## config.mk

```make
export PLATFORM = asap7
export DESIGN_NAME = spi_instr_decoder_flat
export DESIGN_NICKNAME = d
export VERILOG_FILES = /design/src/rtl/spi_instr_decoder_if.sv /design/src/rtl/spi_instr_decoder.sv /design/src/flat_wrapper.sv
export SDC_FILE = /design/constraint.sdc
export NUM_CORES = 1
export LEC_CHECK = 0
export BUFFER_PORTS_ARGS = -buffer_cell BUFx4_ASAP7_75t_R
export CAP_MARGIN = 20
export CORE_MARGIN = 1
export CORE_UTILIZATION = 25
export CORNER = BC
export DETAILED_ROUTE_END_ITERATION = 7
export PLACE_DENSITY_LB_ADDON = 0.08
export SKIP_CTS_REPAIR_TIMING = 1
export SLEW_MARGIN = 40
export SYNTH_ARGS = -nofsm -noshare
export SYNTH_HDL_FRONTEND = slang
export SYNTH_SLANG_ARGS = --single-unit
```

## constraint.sdc

```tcl
# times in ps, capacitances in fF
create_clock -name clk -period 230 [get_ports clk]
set_clock_uncertainty 5 [all_clocks]
set_input_delay 46 -clock clk [delete_from_list [all_inputs] [get_ports clk]]
set_output_delay 46 -clock clk [all_outputs]
set_load 1 [all_outputs]
```

## src/rtl/spi_instr_decoder_if.sv

```systemverilog
// Bridge and register-file signals seen by the SPI instruction decoder.
// slave = decoder side, master = bridge / register-file side.
interface spi_instr_decoder_if #(
  parameter int ADDR_W = 6
) ();
  logic              byte_sync;
  logic [7:0]        data_in;
  logic [7:0]        data_out;
  logic [ADDR_W-1:0] reg_addr;
  logic [7:0]        reg_wdata;
  logic              reg_we;
  logic              reg_re;
  logic [7:0]        reg_rdata;
  logic              addr_err;

  modport slave (
    input  byte_sync, data_in, reg_rdata,
    output data_out, reg_addr, reg_wdata, reg_we, reg_re, addr_err
  );

  modport master (
    output byte_sync, data_in, reg_rdata,
    input  data_out, reg_addr, reg_wdata, reg_we, reg_re, addr_err
  );
endinterface

```

## src/rtl/spi_instr_decoder.sv

```systemverilog
// Turns the SPI bridge byte stream (command byte + data bytes) into
// register-file write/read strobes, with optional address auto-increment.
module spi_instr_decoder #(
  parameter int ADDR_W   = 6,
  parameter int NUM_REGS = 16
) (
  input  logic                 clk,
  input  logic                 rst_n,
  input  logic                 cs_n,
  spi_instr_decoder_if.slave   bus
);

  typedef enum logic [1:0] {
    ST_CMD     = 2'd0,
    ST_WR_DATA = 2'd1,
    ST_RD_DATA = 2'd2
  } state_e;

  state_e            state_r, state_nxt_s;
  logic [2:0]        cs_sync_r;
  logic              armed_r;
  logic              frame_active_s, accept_s;
  logic [ADDR_W-1:0] addr_r, addr_nxt_s;
  logic              ai_r, ai_nxt_s;
  logic              rd_pend_r, rd_pend_nxt_s;
  logic [ADDR_W-1:0] reg_addr_r, reg_addr_nxt_s;
  logic [7:0]        reg_wdata_r, reg_wdata_nxt_s;
  logic              reg_we_r, reg_we_nxt_s;
  logic              reg_re_r, reg_re_nxt_s;
  logic [7:0]        data_out_r, data_out_nxt_s;
  logic              addr_err_r, addr_err_nxt_s;

  function automatic logic in_range(input logic [ADDR_W-1:0] a);
    return ({{(32-ADDR_W){1'b0}}, a} < 32'(NUM_REGS));
  endfunction

  function automatic logic [ADDR_W-1:0] next_addr(input logic [ADDR_W-1:0] a, input logic ai);
    return a + {{(ADDR_W-1){1'b0}}, ai};
  endfunction

  // A frame only counts once cs has been seen inactive since reset, so a
  // reset in mid-frame never turns the remaining bytes into a command.
  assign frame_active_s = ~cs_sync_r[2] & armed_r;
  assign accept_s       = bus.byte_sync & frame_active_s;

  // cs_n synchroniser and re-arm tracking
  always_ff @(posedge clk or negedge rst_n) begin
    if (!rst_n) begin
      cs_sync_r <= 3'b000;
      armed_r   <= 1'b0;
    end else begin
      cs_sync_r <= {cs_sync_r[1:0], cs_n};
      armed_r   <= armed_r | cs_sync_r[2];
    end
  end

  // Next-state and registered-output decode
  always_comb begin
    state_nxt_s     = state_r;
    addr_nxt_s      = addr_r;
    ai_nxt_s        = ai_r;
    rd_pend_nxt_s   = 1'b0;
    reg_addr_nxt_s  = reg_addr_r;
    reg_wdata_nxt_s = reg_wdata_r;
    reg_we_nxt_s    = 1'b0;
    reg_re_nxt_s    = 1'b0;
    data_out_nxt_s  = data_out_r;
    addr_err_nxt_s  = addr_err_r;

    if (!frame_active_s) begin
      state_nxt_s    = ST_CMD;
      data_out_nxt_s = 8'h00;
    end else begin
      // reg_re_r is high only if the pending read was in range
      if (rd_pend_r) begin
        data_out_nxt_s = reg_re_r ? bus.reg_rdata : 8'h00;
      end else begin
        data_out_nxt_s = data_out_r;
      end

      case (state_r)
        ST_CMD: begin
          data_out_nxt_s = 8'h00;
          if (accept_s) begin
            ai_nxt_s = bus.data_in[6];
            if (bus.data_in[7]) begin
              state_nxt_s = ST_WR_DATA;
              addr_nxt_s  = bus.data_in[ADDR_W-1:0];
            end else begin
              state_nxt_s    = ST_RD_DATA;
              rd_pend_nxt_s  = 1'b1;
              reg_addr_nxt_s = bus.data_in[ADDR_W-1:0];
              reg_re_nxt_s   = in_range(bus.data_in[ADDR_W-1:0]);
              addr_err_nxt_s = addr_err_r | ~in_range(bus.data_in[ADDR_W-1:0]);
              addr_nxt_s     = next_addr(bus.data_in[ADDR_W-1:0], bus.data_in[6]);
            end
          end else begin
            state_nxt_s = ST_CMD;
          end
        end
        ST_WR_DATA: begin
          if (accept_s) begin
            reg_addr_nxt_s  = addr_r;
            reg_wdata_nxt_s = bus.data_in;
            reg_we_nxt_s    = in_range(addr_r);
            addr_err_nxt_s  = addr_err_r | ~in_range(addr_r);
            addr_nxt_s      = next_addr(addr_r, ai_r);
          end else begin
            addr_nxt_s = addr_r;
          end
        end
        ST_RD_DATA: begin
          if (accept_s) begin
            rd_pend_nxt_s  = 1'b1;
            reg_addr_nxt_s = addr_r;
            reg_re_nxt_s   = in_range(addr_r);
            addr_err_nxt_s = addr_err_r | ~in_range(addr_r);
            addr_nxt_s     = next_addr(addr_r, ai_r);
          end else begin
            addr_nxt_s = addr_r;
          end
        end
        default: begin
          state_nxt_s = ST_CMD;
        end
      endcase
    end
  end

  // State and output registers
  always_ff @(posedge clk or negedge rst_n) begin
    if (!rst_n) begin
      state_r     <= ST_CMD;
      addr_r      <= '0;
      ai_r        <= 1'b0;
      rd_pend_r   <= 1'b0;
      reg_addr_r  <= '0;
      reg_wdata_r <= 8'h00;
      reg_we_r    <= 1'b0;
      reg_re_r    <= 1'b0;
      data_out_r  <= 8'h00;
      addr_err_r  <= 1'b0;
    end else begin
      state_r     <= state_nxt_s;
      addr_r      <= addr_nxt_s;
      ai_r        <= ai_nxt_s;
      rd_pend_r   <= rd_pend_nxt_s;
      reg_addr_r  <= reg_addr_nxt_s;
      reg_wdata_r <= reg_wdata_nxt_s;
      reg_we_r    <= reg_we_nxt_s;
      reg_re_r    <= reg_re_nxt_s;
      data_out_r  <= data_out_nxt_s;
      addr_err_r  <= addr_err_nxt_s;
    end
  end

  assign bus.data_out  = data_out_r;
  assign bus.reg_addr  = reg_addr_r;
  assign bus.reg_wdata = reg_wdata_r;
  assign bus.reg_we    = reg_we_r;
  assign bus.reg_re    = reg_re_r;
  assign bus.addr_err  = addr_err_r;

endmodule

```

## src/flat_wrapper.sv

```systemverilog
// flat-port wrapper written by rule: the top's interface ports become plain ports
module spi_instr_decoder_flat 
#(
  parameter int ADDR_W   = 6,
  parameter int NUM_REGS = 16
)
  (clk, rst_n, cs_n, bus_byte_sync, bus_data_in, bus_reg_rdata, bus_data_out, bus_reg_addr, bus_reg_wdata, bus_reg_we, bus_reg_re, bus_addr_err);
  spi_instr_decoder_if #(.ADDR_W(ADDR_W)) bus_i ();
  input  logic clk;
  input  logic rst_n;
  input  logic cs_n;
  input wire logic [$bits(bus_i.byte_sync)-1:0] bus_byte_sync;
  input wire logic [$bits(bus_i.data_in)-1:0] bus_data_in;
  input wire logic [$bits(bus_i.reg_rdata)-1:0] bus_reg_rdata;
  output wire logic [$bits(bus_i.data_out)-1:0] bus_data_out;
  output wire logic [$bits(bus_i.reg_addr)-1:0] bus_reg_addr;
  output wire logic [$bits(bus_i.reg_wdata)-1:0] bus_reg_wdata;
  output wire logic [$bits(bus_i.reg_we)-1:0] bus_reg_we;
  output wire logic [$bits(bus_i.reg_re)-1:0] bus_reg_re;
  output wire logic [$bits(bus_i.addr_err)-1:0] bus_addr_err;
  assign bus_i.byte_sync = bus_byte_sync;
  assign bus_i.data_in = bus_data_in;
  assign bus_i.reg_rdata = bus_reg_rdata;
  assign bus_data_out = bus_i.data_out;
  assign bus_reg_addr = bus_i.reg_addr;
  assign bus_reg_wdata = bus_i.reg_wdata;
  assign bus_reg_we = bus_i.reg_we;
  assign bus_reg_re = bus_i.reg_re;
  assign bus_addr_err = bus_i.addr_err;
  spi_instr_decoder #(.ADDR_W(ADDR_W), .NUM_REGS(NUM_REGS)) u_core (.clk(clk), .rst_n(rst_n), .cs_n(cs_n), .bus(bus_i));
endmodule
```

## asap7_excerpts/config.mk

```make
# From asap7/config.mk (excerpt)
# The design's config.mk overrides what is set with ?=.
export DONT_USE_CELLS          = *x1p*_ASAP7* *xp*_ASAP7*
export DONT_USE_CELLS          += SDF* ICG*
export IO_PLACER_H             ?= M4
export IO_PLACER_V             ?= M5
export PLACE_DENSITY ?= 0.60
export MIN_ROUTING_LAYER       ?= M2
export MIN_CLK_ROUTING_LAYER   ?= M4
export MAX_ROUTING_LAYER       ?= M7
```

## asap7_excerpts/tech.lef

```lef
# From asap7/lef/asap7_tech_1x_201209.lef (excerpt)
LAYER M1
  TYPE ROUTING ;
  DIRECTION VERTICAL ;
  PITCH 0.036 ;
  WIDTH 0.018 ;
END M1
LAYER M2
  TYPE ROUTING ;
  DIRECTION HORIZONTAL ;
  WIDTH 0.018 ;
  PITCH 0.045 0.036 ;
END M2
LAYER M3
  TYPE ROUTING ;
  DIRECTION VERTICAL ;
  PITCH 0.036 ;
  WIDTH 0.018 ;
END M3
LAYER M4
  TYPE ROUTING ;
  DIRECTION HORIZONTAL ;
  PITCH 0.048 ;
  WIDTH 0.024 ;
END M4
LAYER M5
  TYPE ROUTING ;
  DIRECTION VERTICAL ;
  PITCH 0.048 ;
  WIDTH 0.024 ;
END M5
LAYER M6
  TYPE ROUTING ;
  DIRECTION HORIZONTAL ;
  PITCH 0.064 ;
  WIDTH 0.032 ;
END M6
LAYER M7
  TYPE ROUTING ;
  DIRECTION VERTICAL ;
  PITCH 0.064 ;
  WIDTH 0.032 ;
  TYPE ROUTING ;
  DIRECTION VERTICAL ;
END M7
# From asap7/lef/asap7sc7p5t_28_R_1x_220121a.lef (excerpt)
SITE asap7sc7p5t
  CLASS CORE ;
  SIZE 0.054 BY 0.270 ;
END asap7sc7p5t
```

## asap7_excerpts/setRC.tcl

```tcl
# From asap7/setRC.tcl (excerpt)
# Resistance in kohm and capacitance in fF, per um of wire. Final timing uses extracted values instead.
set_layer_rc -layer M2 -resistance 4.62311E-02 -capacitance 1.84542E-01
set_layer_rc -layer M3 -resistance 3.63251E-02 -capacitance 1.53955E-01
set_layer_rc -layer M4 -resistance 2.03083E-02 -capacitance 1.89434E-01
set_layer_rc -layer M5 -resistance 1.93005E-02 -capacitance 1.71593E-01
set_layer_rc -layer M6 -resistance 1.18619E-02 -capacitance 1.76146E-01
set_layer_rc -layer M7 -resistance 1.25311E-02 -capacitance 1.47030E-01
set_wire_rc -signal -resistance 3.23151E-02 -capacitance 1.73323E-01
set_wire_rc -clock -resistance 5.13971E-02 -capacitance 1.44549E-01
```

## asap7_excerpts/cells.lib

```liberty
/* Parts of the Liberty data used for synthesis and timing (excerpt, values as in the source).
   Cells: for some kinds of gate, the type with the most instances after synthesis (run 1). It also
   covers part of the worst setup path after synthesis (run 1). Delay tables are given for some arcs
   of that path. Further tables are examples, with their first few index points only. Units and
   nominal conditions, the same in each file, are given once. Other cells, attributes and tables are
   omitted. */
/* asap7/lib/NLDM/asap7sc7p5t_AO_RVT_FF_nldm_211120.lib.gz */
library (asap7sc7p5t_AO_RVT_FF_nldm_211120) {
  delay_model : table_lookup;
  capacitive_load_unit (1,ff);
  leakage_power_unit : "1pW";
  time_unit : "1ps";
  voltage_unit : "1V";
  nom_temperature : 0;
  nom_voltage : 0.77;
  operating_conditions (PVT_0P77V_0C) {
    process : 1;
    temperature : 0;
    voltage : 0.77;
  }
  cell (AO21x1_ASAP7_75t_R) {
    area : 0.08748;
    leakage_power () {
      value : 82.0151;
    }
    pin (Y) {
      direction : output;
      function : "(A1 * A2) + (B)";
    }
    pin (A1) {
      direction : input;
      capacitance : 0.620008;
    }
    pin (A2) {
      direction : input;
      capacitance : 0.634173;
    }
    pin (B) {
      direction : input;
      capacitance : 0.634463;
    }
  }
}
/* asap7/lib/NLDM/asap7sc7p5t_INVBUF_RVT_FF_nldm_220122.lib.gz */
library (asap7sc7p5t_INVBUF_RVT_FF_nldm_211120) {
  lu_table_template (delay_template_7x7_x1) {
    variable_1 : input_net_transition;
    variable_2 : total_output_net_capacitance;
  }
  cell (BUFx3_ASAP7_75t_R) {
    area : 0.08748;
    pin (Y) {
      direction : output;
      function : "A";
      timing () {
        related_pin : "A";
        timing_sense : positive_unate;
        timing_type : combinational;
        cell_fall (delay_template_7x7_x1) {
          index_1 ("5, 10, 20, 40, 80, 160, 320");
          index_2 ("1.44, 2.88, 5.76, 11.52, 23.04, 46.08, 92.16");
          values ( \
            "12.1753, 13.7857, 16.5021, 21.2998, 30.376, 48.2728, 83.9723", \
            "13.7892, 15.4008, 18.1104, 22.91, 31.9999, 49.9048, 85.5989", \
            "16.8735, 18.4813, 21.196, 26.0084, 35.091, 52.977, 88.6855", \
            "21.4569, 23.1935, 26.0286, 30.9357, 40.0614, 57.9568, 93.6266", \
            "27.9178, 29.7985, 32.795, 37.8172, 47.0131, 64.9496, 100.498", \
            "36.7644, 38.8452, 42.1467, 47.4446, 56.6964, 74.5096, 110.114", \
            "49.6091, 51.953, 55.6697, 61.3955, 71.0156, 88.8578, 124.479" \
          );
        }
      }
    }
    pin (A) {
      direction : input;
      capacitance : 0.693513;
    }
  }
  cell (INVx1_ASAP7_75t_R) {
    area : 0.04374;
    leakage_power () {
      value : 32.6162;
    }
    pin (Y) {
      direction : output;
      function : "!A";
      timing () {
        related_pin : "A";
        timing_sense : negative_unate;
        timing_type : combinational;
        cell_fall (delay_template_7x7_x1) {
          index_1 ("5, 10, 20, 40, 80, 160, 320");
          index_2 ("0.72, 1.44, 2.88, 5.76, 11.52, 23.04, 46.08");
          values ( \
            "4.69356, 6.37879, 9.72935, 16.3992, 29.7051, 56.2699, 109.458", \
            "5.91043, 7.93671, 11.3697, 17.9746, 31.2557, 57.8164, 110.967", \
            "7.4414, 10.1602, 14.3589, 21.2492, 34.4354, 61.0358, 114.182", \
            "9.35102, 13.0167, 18.6943, 27.2499, 40.9069, 67.4718, 120.526", \
            "11.6061, 16.525, 24.021, 35.6269, 53.035, 80.1167, 133.667", \
            "14.0438, 20.6049, 30.6629, 45.8437, 69.4384, 104.651, 159.314", \
            "15.9662, 24.7547, 38.2493, 58.9832, 90.5531, 137.12, 207.424" \
          );
        }
      }
    }
    pin (A) {
      direction : input;
      capacitance : 0.683716;
    }
  }
}
/* asap7/lib/NLDM/asap7sc7p5t_SEQ_RVT_FF_nldm_220123.lib */
library (asap7sc7p5t_SEQ_RVT_FF_nldm_220123) {
  power_lut_template (passive_power_template_7x1) {
    variable_1 : input_transition_time;
  }
  cell (DFFASRHQNx1_ASAP7_75t_R) {
    area : 0.37908;
    leakage_power () {
      value : 190.671;
    }
    pin (QN) {
      direction : output;
      function : "IQN";
    }
    pin (CLK) {
      direction : input;
      capacitance : 0.503152;
      internal_power () {
        when : "(!D * !RESETN * !SETN * !QN)";
        rise_power (passive_power_template_7x1) {
          index_1 ("5, 10, 20");
          values ( \
            "0.3345, 0.32966, 0.324972" \
          );
        }
      }
    }
    pin (D) {
      direction : input;
      capacitance : 0.623429;
    }
    pin (RESETN) {
      direction : input;
      capacitance : 0.802909;
    }
    pin (SETN) {
      direction : input;
      capacitance : 1.16446;
    }
    ff (IQN,IQNN) {
      clear : "!SETN";
      clocked_on : "CLK";
      next_state : "!D";
      preset : "!RESETN";
    }
  }
}
```

== Yosys cells after proc, flatten, opt, wreduce, memory -nomap -nowiden ==
Cells that the tools add are included.

* Flip-flop bits (word level): 39
* Output and inout port bits: 25
* Logic and storage cells: 70

* Add/subtract/negate cells: 2
* Magnitude comparators: 2
* Eq/ne operators: 7
* Muxes and demuxes: 32
* Bitwise logic cells: 8
* Reduce and logical (&&, ||, !) cells: 7

{| class="wikitable"
|+ Operators by type and width
! operator !! count
|-
| 2-to-1 mux 6 bit || 6
|-
| 2-to-1 mux 8 bit || 4
|-
| one-hot mux 6 bit (2 select lines) || 2
|-
| 2-to-1 mux 1 bit || 13
|-
| adder 6 x 1 -> 6 bit || 2
|-
| less-than comparator 6 x 5 -> 1 bit, second input constant || 2
|-
| 2-to-1 mux 2 bit || 3
|-
| one-hot mux 1 bit (2 select lines) || 3
|-
| AND reduction 3 bit || 2
|-
| AND reduction 5 bit || 1
|-
| inequality test 2 x 1 -> 1 bit, second input constant || 2
|-
| inequality test 2 bit, second input constant || 2
|-
| one-hot mux 2 bit (2 select lines) || 1
|-
| AND reduction 4 bit || 1
|-
| inequality test 3 bit, second input constant || 1
|-
| inverter 1 bit || 3
|-
| bitwise OR 1 bit || 3
|-
| bitwise AND 1 bit || 2
|-
| == test 2 x 1 -> 1 bit, second input constant || 1
|-
| == test 2 bit, second input constant || 1
|-
| logical NOT 2 bit || 1
|-
| nonzero test 2 bit || 1
|-
| OR reduction 2 bit || 1
|}

== Logic depth before layout (Yosys ltp) ==
Gate-level depths: netlist (run 1).

* Depth in word-level cells: 6
* Gate-level depth with buffers: 7
* Gate-level depth less buffers: 5

== Least setup slack after synthesis (run 1) ==
No wires, ideal clock.

* Path kind: register -> register
* Start: register u_core.state_r[1]
* End: register u_core.reg_we_r, in the netlist u_core.bus.reg_we
* Setup time: 14.9 ps
* Arrival: 163.1 ps
* Data required time: 210.1 ps
* Slack: 47.0 ps
* Stages on the path, launching flop included: 6
* Path buffers: 1
* Period minus slack after synthesis: 183.0 ps
* Path through: DFFASRHQNx1 > INVx1 > OR5x1 > BUFx3 > INVx1 > AND3x1

* Word-level cells in the longest chain between the ends: 3

{| class="wikitable"
|+ RTL lines
! element !! line !! source
|-
| start, declared || spi_instr_decoder.sv:19 || <nowiki>state_e state_r, state_nxt_s;</nowiki>
|-
| start signal, assigned || spi_instr_decoder.sv:144 || <nowiki>state_r <= state_nxt_s;</nowiki>
|-
| == test 2 x 1 -> 1 bit || spi_instr_decoder.sv:81 || <nowiki>case (state_r)</nowiki>
|-
| 2-to-1 mux 1 bit || spi_instr_decoder.sv:81 ||
|-
| 2-to-1 mux 1 bit || spi_instr_decoder.sv:70 || <nowiki>if (!frame_active_s) begin</nowiki>
|-
| named net u_core.reg_we_nxt_s || spi_instr_decoder.sv:28 || <nowiki>logic reg_we_r, reg_we_nxt_s;</nowiki>
|-
| end signal, assigned || spi_instr_decoder.sv:150 || <nowiki>reg_we_r <= reg_we_nxt_s;</nowiki>
|-
| end, declared || spi_instr_decoder.sv:28 ||
|}

The timed path passes the listed nets, and every way through them passes these cells.
A chain may end at the register's enable or synchronous reset.

== Final worst setup path (run 1) ==
* Start: register u_core.state_r[0]
* End: register u_core.addr_r[3]

* Word-level cells in the longest chain between the ends: 4

{| class="wikitable"
|+ RTL lines
! element !! line !! source
|-
| == test 2 x 1 -> 1 bit or == test 2 bit (tied branches) || spi_instr_decoder.sv:81 ||
|-
| OR reduction 2 bit (no source line) || n/a ||
|-
| inequality test 2 x 1 -> 1 bit (no source line) or nonzero test 2 bit (tied branches) || n/a ||
|-
| AND reduction 4 bit (no source line) || n/a ||
|-
| end signal, assigned || spi_instr_decoder.sv:145 || <nowiki>addr_r <= addr_nxt_s;</nowiki>
|-
| end, declared || spi_instr_decoder.sv:23 || <nowiki>logic [ADDR_W-1:0] addr_r, addr_nxt_s;</nowiki>
|}

Parallel ways exist; a longest one is shown, timed or not.

== Cells and area after synthesis (run 1), for the excerpt's cell types ==
{| class="wikitable"
|+ Instances and area
! cell !! count !! total area (sq um)
|-
| DFFASRHQNx1 || 39 || 14.784
|-
| INVx1 || 38 || 1.662
|-
| AO21x1 || 18 || 1.575
|-
| BUFx3 || 4 || 0.350
|-
| types not in the excerpt (23) || 98 || 10.527
|-
| all cells || 197 || 28.898
|}

== Worst setup path after synthesis (run 1), arc by arc ==
No wires, ideal clock.

* Path kind: register -> register
* Launch clock arrival: 0.0 ps

{| class="wikitable"
|+ Arc by arc
! cell !! pins !! edge in and out !! slew at the input (ps) !! fanout !! load capacitance (fF) !! cell delay (ps)
|-
| DFFASRHQNx1 || CLK -> QN || rise -> rise || 0.0 || 7 || 6.26 || 55.9
|-
| INVx1 || A -> Y || rise -> fall || 46.7 || 4 || 2.43 || 17.7
|-
| OR5x1 || B -> Y || fall -> fall || 22.1 || 1 || 0.69 || 31.0
|-
| BUFx3 || A -> Y || fall -> fall || 11.3 || 10 || 6.46 || 19.1
|-
| INVx1 || A -> Y || fall -> rise || 13.9 || 8 || 5.08 || 19.8
|-
| AND3x1 || C -> Y || rise -> rise || 32.5 || 1 || 0.62 || 19.7
|}

* Arrival: 163.1 ps
* Data required time: 210.1 ps
* Slack: 47.0 ps

==> flow_metrics.tcl, run 1 <==
set metrics [dict create \
    hold_class "input port to async pin" \
    synth_top_cell_by_area "DFFASRHQNx1_ASAP7_75t_R" \
    post_route_m2_wirelength_um 264 \
    detailed_place_hpwl_um 465 \
    standby_leakage_power_nw 17.9 \
    vdd.ir_drop.worst_v 0.00526 \
    netlist_area_um2 28.9 \
    synth_top_area_share_pct 51.2 \
    setup_viol_count_final 0 \
    clkTransAtPathRegs_ps 17 \
    cts_tree "built" \
    unrepaired_setup_endpoints_after_global_routing "no" \
    routed-wl-m4_um 32 \
    layout_common_cells "BUFx4_ASAP7_75t_R, DFFASRHQNx1_ASAP7_75t_R, TIEHIx1_ASAP7_75t_R, INVx1_ASAP7_75t_R, AO21x1_ASAP7_75t_R" \
    route.final.wire_length_um 624 \
    ys_ff_latch 39 \
    post-route-worst-setup-slack_ps 27.2 \
    die_width_um 12.8 \
    avgRoutedWirePerCell_um 1.73 \
    number_of_distinct_library_cell_variants_in_the_gate_level_netlist_after_synthesis 27 \
    criticalPathCategory "flip-flop to flip-flop" \
    place_ws_ps 30.6 \
    status "finished clean" \
    cts-buffers-inserted 5 \
    p_per_area_nw_per_um2 17800 \
    top_level_ports 45 \
    vias 2048 \
    ys_async_sr_fraction_pct 100 \
    port_buf_inserts 44 \
    mostFrequentLayoutCell "BUFx4_ASAP7_75t_R" \
    critPathCaptureType "flip-flop" \
    design.die.area_um2 163 \
    clock-root-buffer "BUFx4_ASAP7_75t_R" \
    final_antenna_net_count 0 \
    globalRoute.totalOverflow 0 \
    number_of_standard_cell_rows_in_the_floorplan 39 \
    gr-usage-all-layers_pct 4.86 \
    design_area_um2 37.8 \
    routed_via_density 5.67 \
    clk-insertion-delay-late_ps 41 \
    synth_cells 197 \
    worst-endpoint-arrival_ps 226 \
    top_signal_layer_used "M5" \
    utilization_pct 33.6 \
    worstPathMaxFanout 20 \
    worst-slew-pin-transition_ps 77.4 \
    grt_pass1_wl_um 982 \
    cts-root-to-sink-buffers 2 \
    die-height_um 12.8 \
    synth_area_per_cell_um2 0.147 \
    final.setup.tns_ps 0 \
    max_freq_ghz 4.93 \
    remaining_drc_errors 0 \
    synth.yosys.seq_area_share_pct 51.2 \
    synthFlopType "DFFASRHQNx1_ASAP7_75t_R" \
    drive_gt1_share_pct 31.1 \
    h-tree-depth 2 \
    detailedRoute.firstPassIterationCount 2 \
    layout-area-overhead-vs-synth_pct 30.9 \
    slew_violations 0 \
    final_net_count 302 \
    gp_routability_congestion 0.529 \
    fill_cells 582 \
    cts_num_sinks 39 \
    timing.final.hold_violations 0 \
    worst_ep_required_time_ps 253 \
    postPlaceCellArea_um2 36.9 \
    grt_pass1_vias 1946 \
    wl_m3_um 298 \
    fp.coreArea_um2 113 \
    netlist_top_cells_area "DFFASRHQNx1_ASAP7_75t_R, INVx1_ASAP7_75t_R, AO21x1_ASAP7_75t_R" \
    yosys_warning_total 1 \
    grt_start_max_net_pins 40 \
    setup.worst_path.start_class "flip-flop" \
    antenna_cells_inserted 0 \
    regToRegSetupSlack_ps 27 \
    period_share_pct 88.2 \
    dr.first_iter.drc_count 67 \
    start_util_pct 25.7 \
    rel_slew_slack_pct 75.8 \
    timing.final.crit_period_ps 203 \
    max_cap_violations 0 \
]
layer usage:
layer	track usage, %	vias up
M7	0	-
M6	0	0
M5	1.83	0
M4	1.51	36
M3	9.27	87
M2	11.3	1137
M1	-	788
worst max-delay path, cell delays in order (launching register included):
cell                     delay (ps)
DFFASRHQNx1_ASAP7_75t_R          69
AND2x2_ASAP7_75t_R               44
NOR2x1_ASAP7_75t_R               18
AO32x1_ASAP7_75t_R               25
AO21x1_ASAP7_75t_R               18
AOI21x1_ASAP7_75t_R               9
logic make-up (layout without fill, tap and decap cells):
logic type,Yosys count,after routing,share of synthesized area (%)
xor gates and xnor gates,6,6,3.33
AOI/OAI and AO/OA,57,57,21.6
other,1,39,0.151
buffers and inverters,46,94,8.22
DFF,39,39,51.2
and+or+nand+nor,48,48,15.5
through the flow:
step / cells / hold WS [ps] / power, W
after floorplan: 235 / 24.1 / 0.000427
after CTS: 360 / 0.223 / 0.000682
final: 361 / 10.4 / 0.000674
after detailed placement: 352 / 26.4 / 0.000507
after global routing: 361 / 10.5 / 0.000702
after global placement: 352 / 26.2 / 0.000508
power by group:
group | switching, W | total (W) | internal, W
registers | 0.0000378 | 0.000292 | 0.000254
clock network | 0.0000832 | 0.000176 | 0.0000924
logic | 0.0000885 | 0.000206 | 0.000118
registers in the layout, indices dropped and copies added (netlist names), 2 cells and up:
signal and flops:
u_core.state_r 2, u_core.addr_r 6, u_core.cs_sync_r 3, u_core.bus.reg_wdata 8, u_core.bus.data_out 8, u_core.bus.reg_addr 6
synth_stat cells, drive strengths merged (2+ instances only):
cell type   n
OR5         3
OA21        3
NOR2        5
XNOR2       5
DFFASRHQN  39
AND3        9
BUF         8
AO21       18
NAND2       9
OR4         2
OAI21       6
AND2       12
OA211       7
AND4        4
INV        38
AO22       11
OR3         3
AO32        3
AOI21       9
path summary, 6_finish.rpt:
| kind | endpoint | from | cells after the start |
|---|---|---|---|
| worst max-delay path | u_core.addr_r[3] | u_core.state_r[0] | 5 |
| worst min-delay path | u_core.addr_r[1] | rst_n | 1 |
| worst max register to register | u_core.addr_r[3] | u_core.state_r[0] | 5 |
| worst min register to register | u_core.cs_sync_r[1] | u_core.cs_sync_r[0] | 1 |
| max in group asynchronous | u_core.bus.reg_wdata[5] | rst_n | 1 |
| min in group clk | u_core.cs_sync_r[0] | cs_n | 2 |
final cells by class:
cell class	count	area, um2	share of cell area (%)
inverter	38	1.66	4.39
multi-input combinational	111	11.7	30.9
clock buffer	8	0.889	2.35
tie	39	1.71	4.51
timing repair buffer	48	4.83	12.8
sequential	39	14.8	39.1
tap	78	2.27	6.01
No activity file was read; power rests on OpenSTA's default activity.
==> inputs of run 2 (changes only) <==
- CORE_UTILIZATION: 25 -> 45
- MAX_ROUTING_LAYER: unset -> M5
==> flow_metrics.tcl, run 2 (synthesized netlist as in run 1, its figures left out) <==
set metrics [dict create \
    worst_ep_required_time_ps 251 \
    detailed_place_hpwl_um 404 \
    share_of_total_power_in_sequential_cells_pct 44.7 \
    worst-endpoint-arrival_ps 225 \
    postPlaceCellArea_um2 36.3 \
    gr-usage-m2_pct 16.1 \
    hold_class "input port to async pin" \
    gp_routability_congestion 0.554 \
    status "finished clean" \
    fp.coreArea_um2 62.2 \
    netSwitchingFraction_pct 32.7 \
    top_level_ports 45 \
    grt_pass1_vias 1899 \
    route.final.wire_length_um 544 \
    grt_start_max_net_pins 40 \
    standby_leakage_power_nw 17.8 \
    setup.worst_path.start_class "flip-flop" \
    critPathCaptureType "flip-flop" \
    dr.first_iter.drc_count 63 \
    antenna_cells_inserted 0 \
    critPathLaunch "u_core.state_r[0]" \
    drive_gt1_share_pct 31.1 \
    design.die.area_um2 100 \
    h-tree-depth 2 \
    net_switching_power_w 0.000213 \
    clk-insertion-delay-late_ps 40 \
    start_util_pct 46.5 \
    final_antenna_net_count 0 \
    routed-wl-m4_um 47 \
    detailedRoute.firstPassIterationCount 3 \
    final_net_count 302 \
    setup_viol_count_final 0 \
    timing.final.hold_violations 0 \
    critical_path.reg2reg.startpoint "u_core.state_r[0]" \
    period_share_pct 88.7 \
    wl_m3_um 257 \
    rel_slew_slack_pct 70.5 \
    die-height_um 10.0 \
    max_freq_ghz 4.90 \
    timing.final.crit_period_ps 204 \
    final.setup.tns_ps 0 \
    max_cap_violations 0 \
    vias 2012 \
    mostFrequentLayoutCell "BUFx4_ASAP7_75t_R" \
    clkTransAtPathRegs_ps 28 \
    groute.layer.m3.usage_pct 13.0 \
    cts-buffers-inserted 5 \
    grt_pass1_wl_um 900 \
    port_buf_inserts 44 \
    cts_tree "built" \
    criticalPathCategory "flip-flop to flip-flop" \
    die_width_um 10.0 \
    layout_common_cells "BUFx4_ASAP7_75t_R, DFFASRHQNx1_ASAP7_75t_R, TIEHIx1_ASAP7_75t_R, INVx1_ASAP7_75t_R, AO21x1_ASAP7_75t_R" \
    cellInternalPower_w 0.000438 \
    worst-slew-pin-transition_ps 94.3 \
    slew_violations 0 \
    globalRoute.totalOverflow 0 \
    combinationalPowerShare_pct 31.6 \
    remaining_drc_errors 0 \
    vdd.ir_drop.worst_v 0.00442 \
    cts-root-to-sink-buffers 2 \
    grt_use_m4_pct 2.24 \
    worstPathMaxFanout 20 \
    clock-root-buffer "BUFx2_ASAP7_75t_R" \
    number_of_standard_cell_rows_in_the_floorplan 29 \
    design_area_um2 37.1 \
    gr-usage-all-layers_pct 9.13 \
    layout-area-overhead-vs-synth_pct 28.5 \
    routed_via_density 5.90 \
    grt_busiest_layer "M2" \
    unrepaired_setup_endpoints_after_global_routing "no" \
    regToRegSetupSlack_ps 26 \
    cts_num_sinks 39 \
    p_per_area_nw_per_um2 17500 \
    share_clk_of_total_power_pct 23.7 \
    post_route_m2_wirelength_um 208 \
    avgRoutedWirePerCell_um 1.60 \
]
## run 2: cell types whose count changed in the layout (fill, tap and decap cells not counted), sizes merged
cell	previous run	this run
INV	38	39
BUF	56	55
## run 2: worst max-delay path, stage by stage, from the launching register on
cell,delay (ps)
DFFASRHQNx1_ASAP7_75t_R,71
AND2x2_ASAP7_75t_R,43
NOR2x1_ASAP7_75t_R,18
AO32x1_ASAP7_75t_R,25
AO21x1_ASAP7_75t_R,18
AOI21x1_ASAP7_75t_R,9
## run 2: final cells by class
cell class	count	area (um2)
Timing Repair Buffer	48	4.83
Tie cell	39	1.71
Inverter	38	1.66
Clock buffer	7	0.671
Multi-Input combinational cell	111	11.7
Sequential cell	39	14.8
Tap cell	58	1.69
Clock inverter	1	0.0875
Fill cell	377	25.0
## run 2: power groups by stage
stage,Clock (W),Combinational [W],Sequential [W]
after global routing,0.000164,0.000217,0.000294
after floorplan,0,0.000139,0.000288
after CTS,0.000157,0.000207,0.000291
after global placement,0,0.000206,0.000297
after detailed placement,0,0.000207,0.000297
final,0.000155,0.000206,0.000291
## run 2: layer usage
| layer | vias up | part of all wire [%] |
|---|---|---|
| M7 | - | 0 |
| M6 | 0 | 0 |
| M5 | 0 | 5.7 |
| M4 | 39 | 8.6 |
| M3 | 101 | 47 |
| M2 | 1084 | 38 |
| M1 | 788 | - |
## run 2: path summary, 6_finish.rpt
path / cells after the start / endpoint
worst max-delay path: 5 / u_core.addr_r[3]
worst min-delay path: 1 / u_core.bus.reg_addr[1]
worst max register to register: 5 / u_core.addr_r[3]
worst min register to register: 1 / u_core.cs_sync_r[1]
max in group asynchronous: 1 / u_core.bus.data_out[4]
min in group clk: 2 / u_core.cs_sync_r[0]
## run 2: metrics by stage
stage / hold WS [ps] / utilization (%) / total power [W] / setup slack (ps) / std cells
2_1_floorplan: 24.1 / - / 0.000427 / 47.0 / 235
3_3_place_gp: 26.2 / 58.4 / 0.000503 / 34.5 / 332
3_5_place_dp: 26.4 / 58.4 / 0.000504 / 32.2 / 332
4_1_cts: 0.909 / 59.6 / 0.000655 / 26.8 / 340
5_1_grt: 8.87 / 59.7 / 0.000675 / 19.9 / 341
6_report: 4.60 / 59.7 / 0.000651 / 25.9 / 341
==> inputs of run 3 (changes only) <==
- SETUP_SLACK_MARGIN: unset -> 50.0
- clock period: 230 -> 170 ps (I/O delays scaled with it)
==> flow_metrics.tcl, run 3 (synthesized netlist as in run 1, its figures left out) <==
set metrics [dict create \
    final_net_count 344 \
    p_per_area_nw_per_um2 22900 \
    critical_path.cell_chain "BUFx6f -> OR2x6 -> AND4x2 -> BUFx3 -> AND2x4 -> AO32x1" \
    clkTransAtPathRegs_ps 27 \
    final.setup.tns_ps -102 \
    fill_cells 343 \
    fp.coreArea_um2 62.2 \
    gp_routability_congestion 0.541 \
    layout-area-overhead-vs-synth_pct 45.8 \
    hold_class "input port to flip-flop" \
    globalRoute.totalOverflow 0 \
    timing.final.crit_period_ps 180 \
    sum_of_buffers_and_inverters_on_the_critical_path 2 \
    detailed_place_hpwl_um 420 \
    start_util_pct 46.5 \
    max_freq_ghz 5.56 \
    port_buf_inserts 44 \
    cts_tree "built" \
    clock-root-buffer "BUFx2_ASAP7_75t_R" \
    route.final.wire_length_um 564 \
    status "finished with violations" \
    grt_pass1_wl_um 886 \
    grt_busiest_layer "M2" \
    top_level_ports 45 \
    cpPeakStageDelay_ps 49 \
    rel_slew_slack_pct 77.4 \
    criticalPathCategory "flip-flop to flip-flop" \
    cts-buffers-inserted 5 \
    clk-insertion-delay-late_ps 39 \
    cts_num_sinks 39 \
    number_of_standard_cell_rows_in_the_floorplan 29 \
    die-height_um 10.0 \
    dr.first_iter.drc_count 67 \
    worstPathMaxFanout 5 \
    timing.final.hold_violations 0 \
    antenna_cells_inserted 0 \
    setup.worst_path.start_class "flip-flop" \
    routed_via_density 5.79 \
    h-tree-depth 2 \
    standby_leakage_power_nw 23.2 \
    unrepaired_setup_endpoints_after_global_routing "yes" \
    grt_start_max_net_pins 40 \
    violations_in_the_final_reports "negative setup slack" \
    design_area_um2 42.1 \
    critPathCaptureType "flip-flop" \
    drive_gt1_share_pct 43.7 \
    path_delay_family "simple AND/OR/NAND/NOR gates" \
    vdd.ir_drop.worst_v 0.00499 \
    grt_pass1_vias 2024 \
    avgRoutedWirePerCell_um 1.47 \
    grt_use_m4_pct 2.49 \
    cts-root-to-sink-buffers 2 \
    design.die.area_um2 100 \
    slew_violations 0 \
    setup_viol_count_final 20 \
    gr-usage-m2_pct 15.8 \
    gr-usage-all-layers_pct 9.09 \
    worst_ep_required_time_ps 191 \
    period_share_pct 106 \
    slowest_stage "DFFASRHQNx1_ASAP7_75t_R" \
    worst-endpoint-arrival_ps 201 \
    die_width_um 10.0 \
    place_ws_ps -6.30 \
    detailedRoute.firstPassIterationCount 3 \
    max_cap_violations 0 \
    post-route-worst-setup-slack_ps -9.85 \
    worst-slew-pin-transition_ps 72.3 \
    utilization_pct 67.8 \
    layout_common_cells "DFFASRHQNx1_ASAP7_75t_R, TIEHIx1_ASAP7_75t_R, INVx1_ASAP7_75t_R, BUFx3_ASAP7_75t_R, BUFx4f_ASAP7_75t_R" \
    groute.layer.m3.usage_pct 13.1 \
    final_antenna_net_count 0 \
    postPlaceCellArea_um2 38.7 \
    remaining_drc_errors 0 \
    vias 2218 \
]
-- run 3: changes by cell type in the layout (fill, tap and decap cells not counted), sizes merged --
cell  previous run  this run
BUF             55        97
-- run 3: stage by stage --
stage          power (W)  hold WS (ps)  cells
3_3_place_gp    0.000721          26.3    353
4_1_cts         0.000927         -10.9    361
2_1_floorplan   0.000583          12.1    235
3_5_place_dp    0.000723          26.9    353
6_report        0.000967          3.64    383
5_1_grt          0.00100      -0.00987    383
-- run 3: metal layers --
metal	wire, um	vias up
M1	-	872
M2	224	1197
M3	263	121
M4	50	28
M5	25	0
M6	0	0
M7	0	-
-- run 3: area by class of cell --
type | instances | area, um2 | share of cell area (%)
Tie cell | 39 | 1.71 | 4.05
Multi-Input combinational cell | 111 | 12.2 | 28.9
Clock inverter | 1 | 0.0875 | 0.208
Tap cell | 58 | 1.69 | 4.01
Clock buffer | 7 | 0.671 | 1.59
Timing Repair Buffer | 90 | 9.29 | 22.0
Sequential cell | 39 | 14.8 | 35.1
Inverter | 38 | 1.75 | 4.15
-- run 3: where the power goes --
part           switching, W  internal, W
combinational      0.000167     0.000223
sequential        0.0000291     0.000342
clock              0.000115    0.0000908
-- run 3: final timing paths --
path / startpoint / to / slack (ps) / cells past startpoint
max: u_core.state_r[1] / u_core.bus.reg_re / -10 / 6
min: bus_reg_rdata[3] / u_core.bus.data_out[3] / 4 / 2
max reg2reg: u_core.state_r[1] / u_core.bus.reg_re / -10 / 6
min reg2reg: u_core.cs_sync_r[1] / u_core.cs_sync_r[2] / 27 / 1
max in group asynchronous: rst_n / u_core.bus.data_out[6] / 130 / 2
min in group asynchronous: rst_n / u_core.bus.reg_wdata[2] / 9 / 2
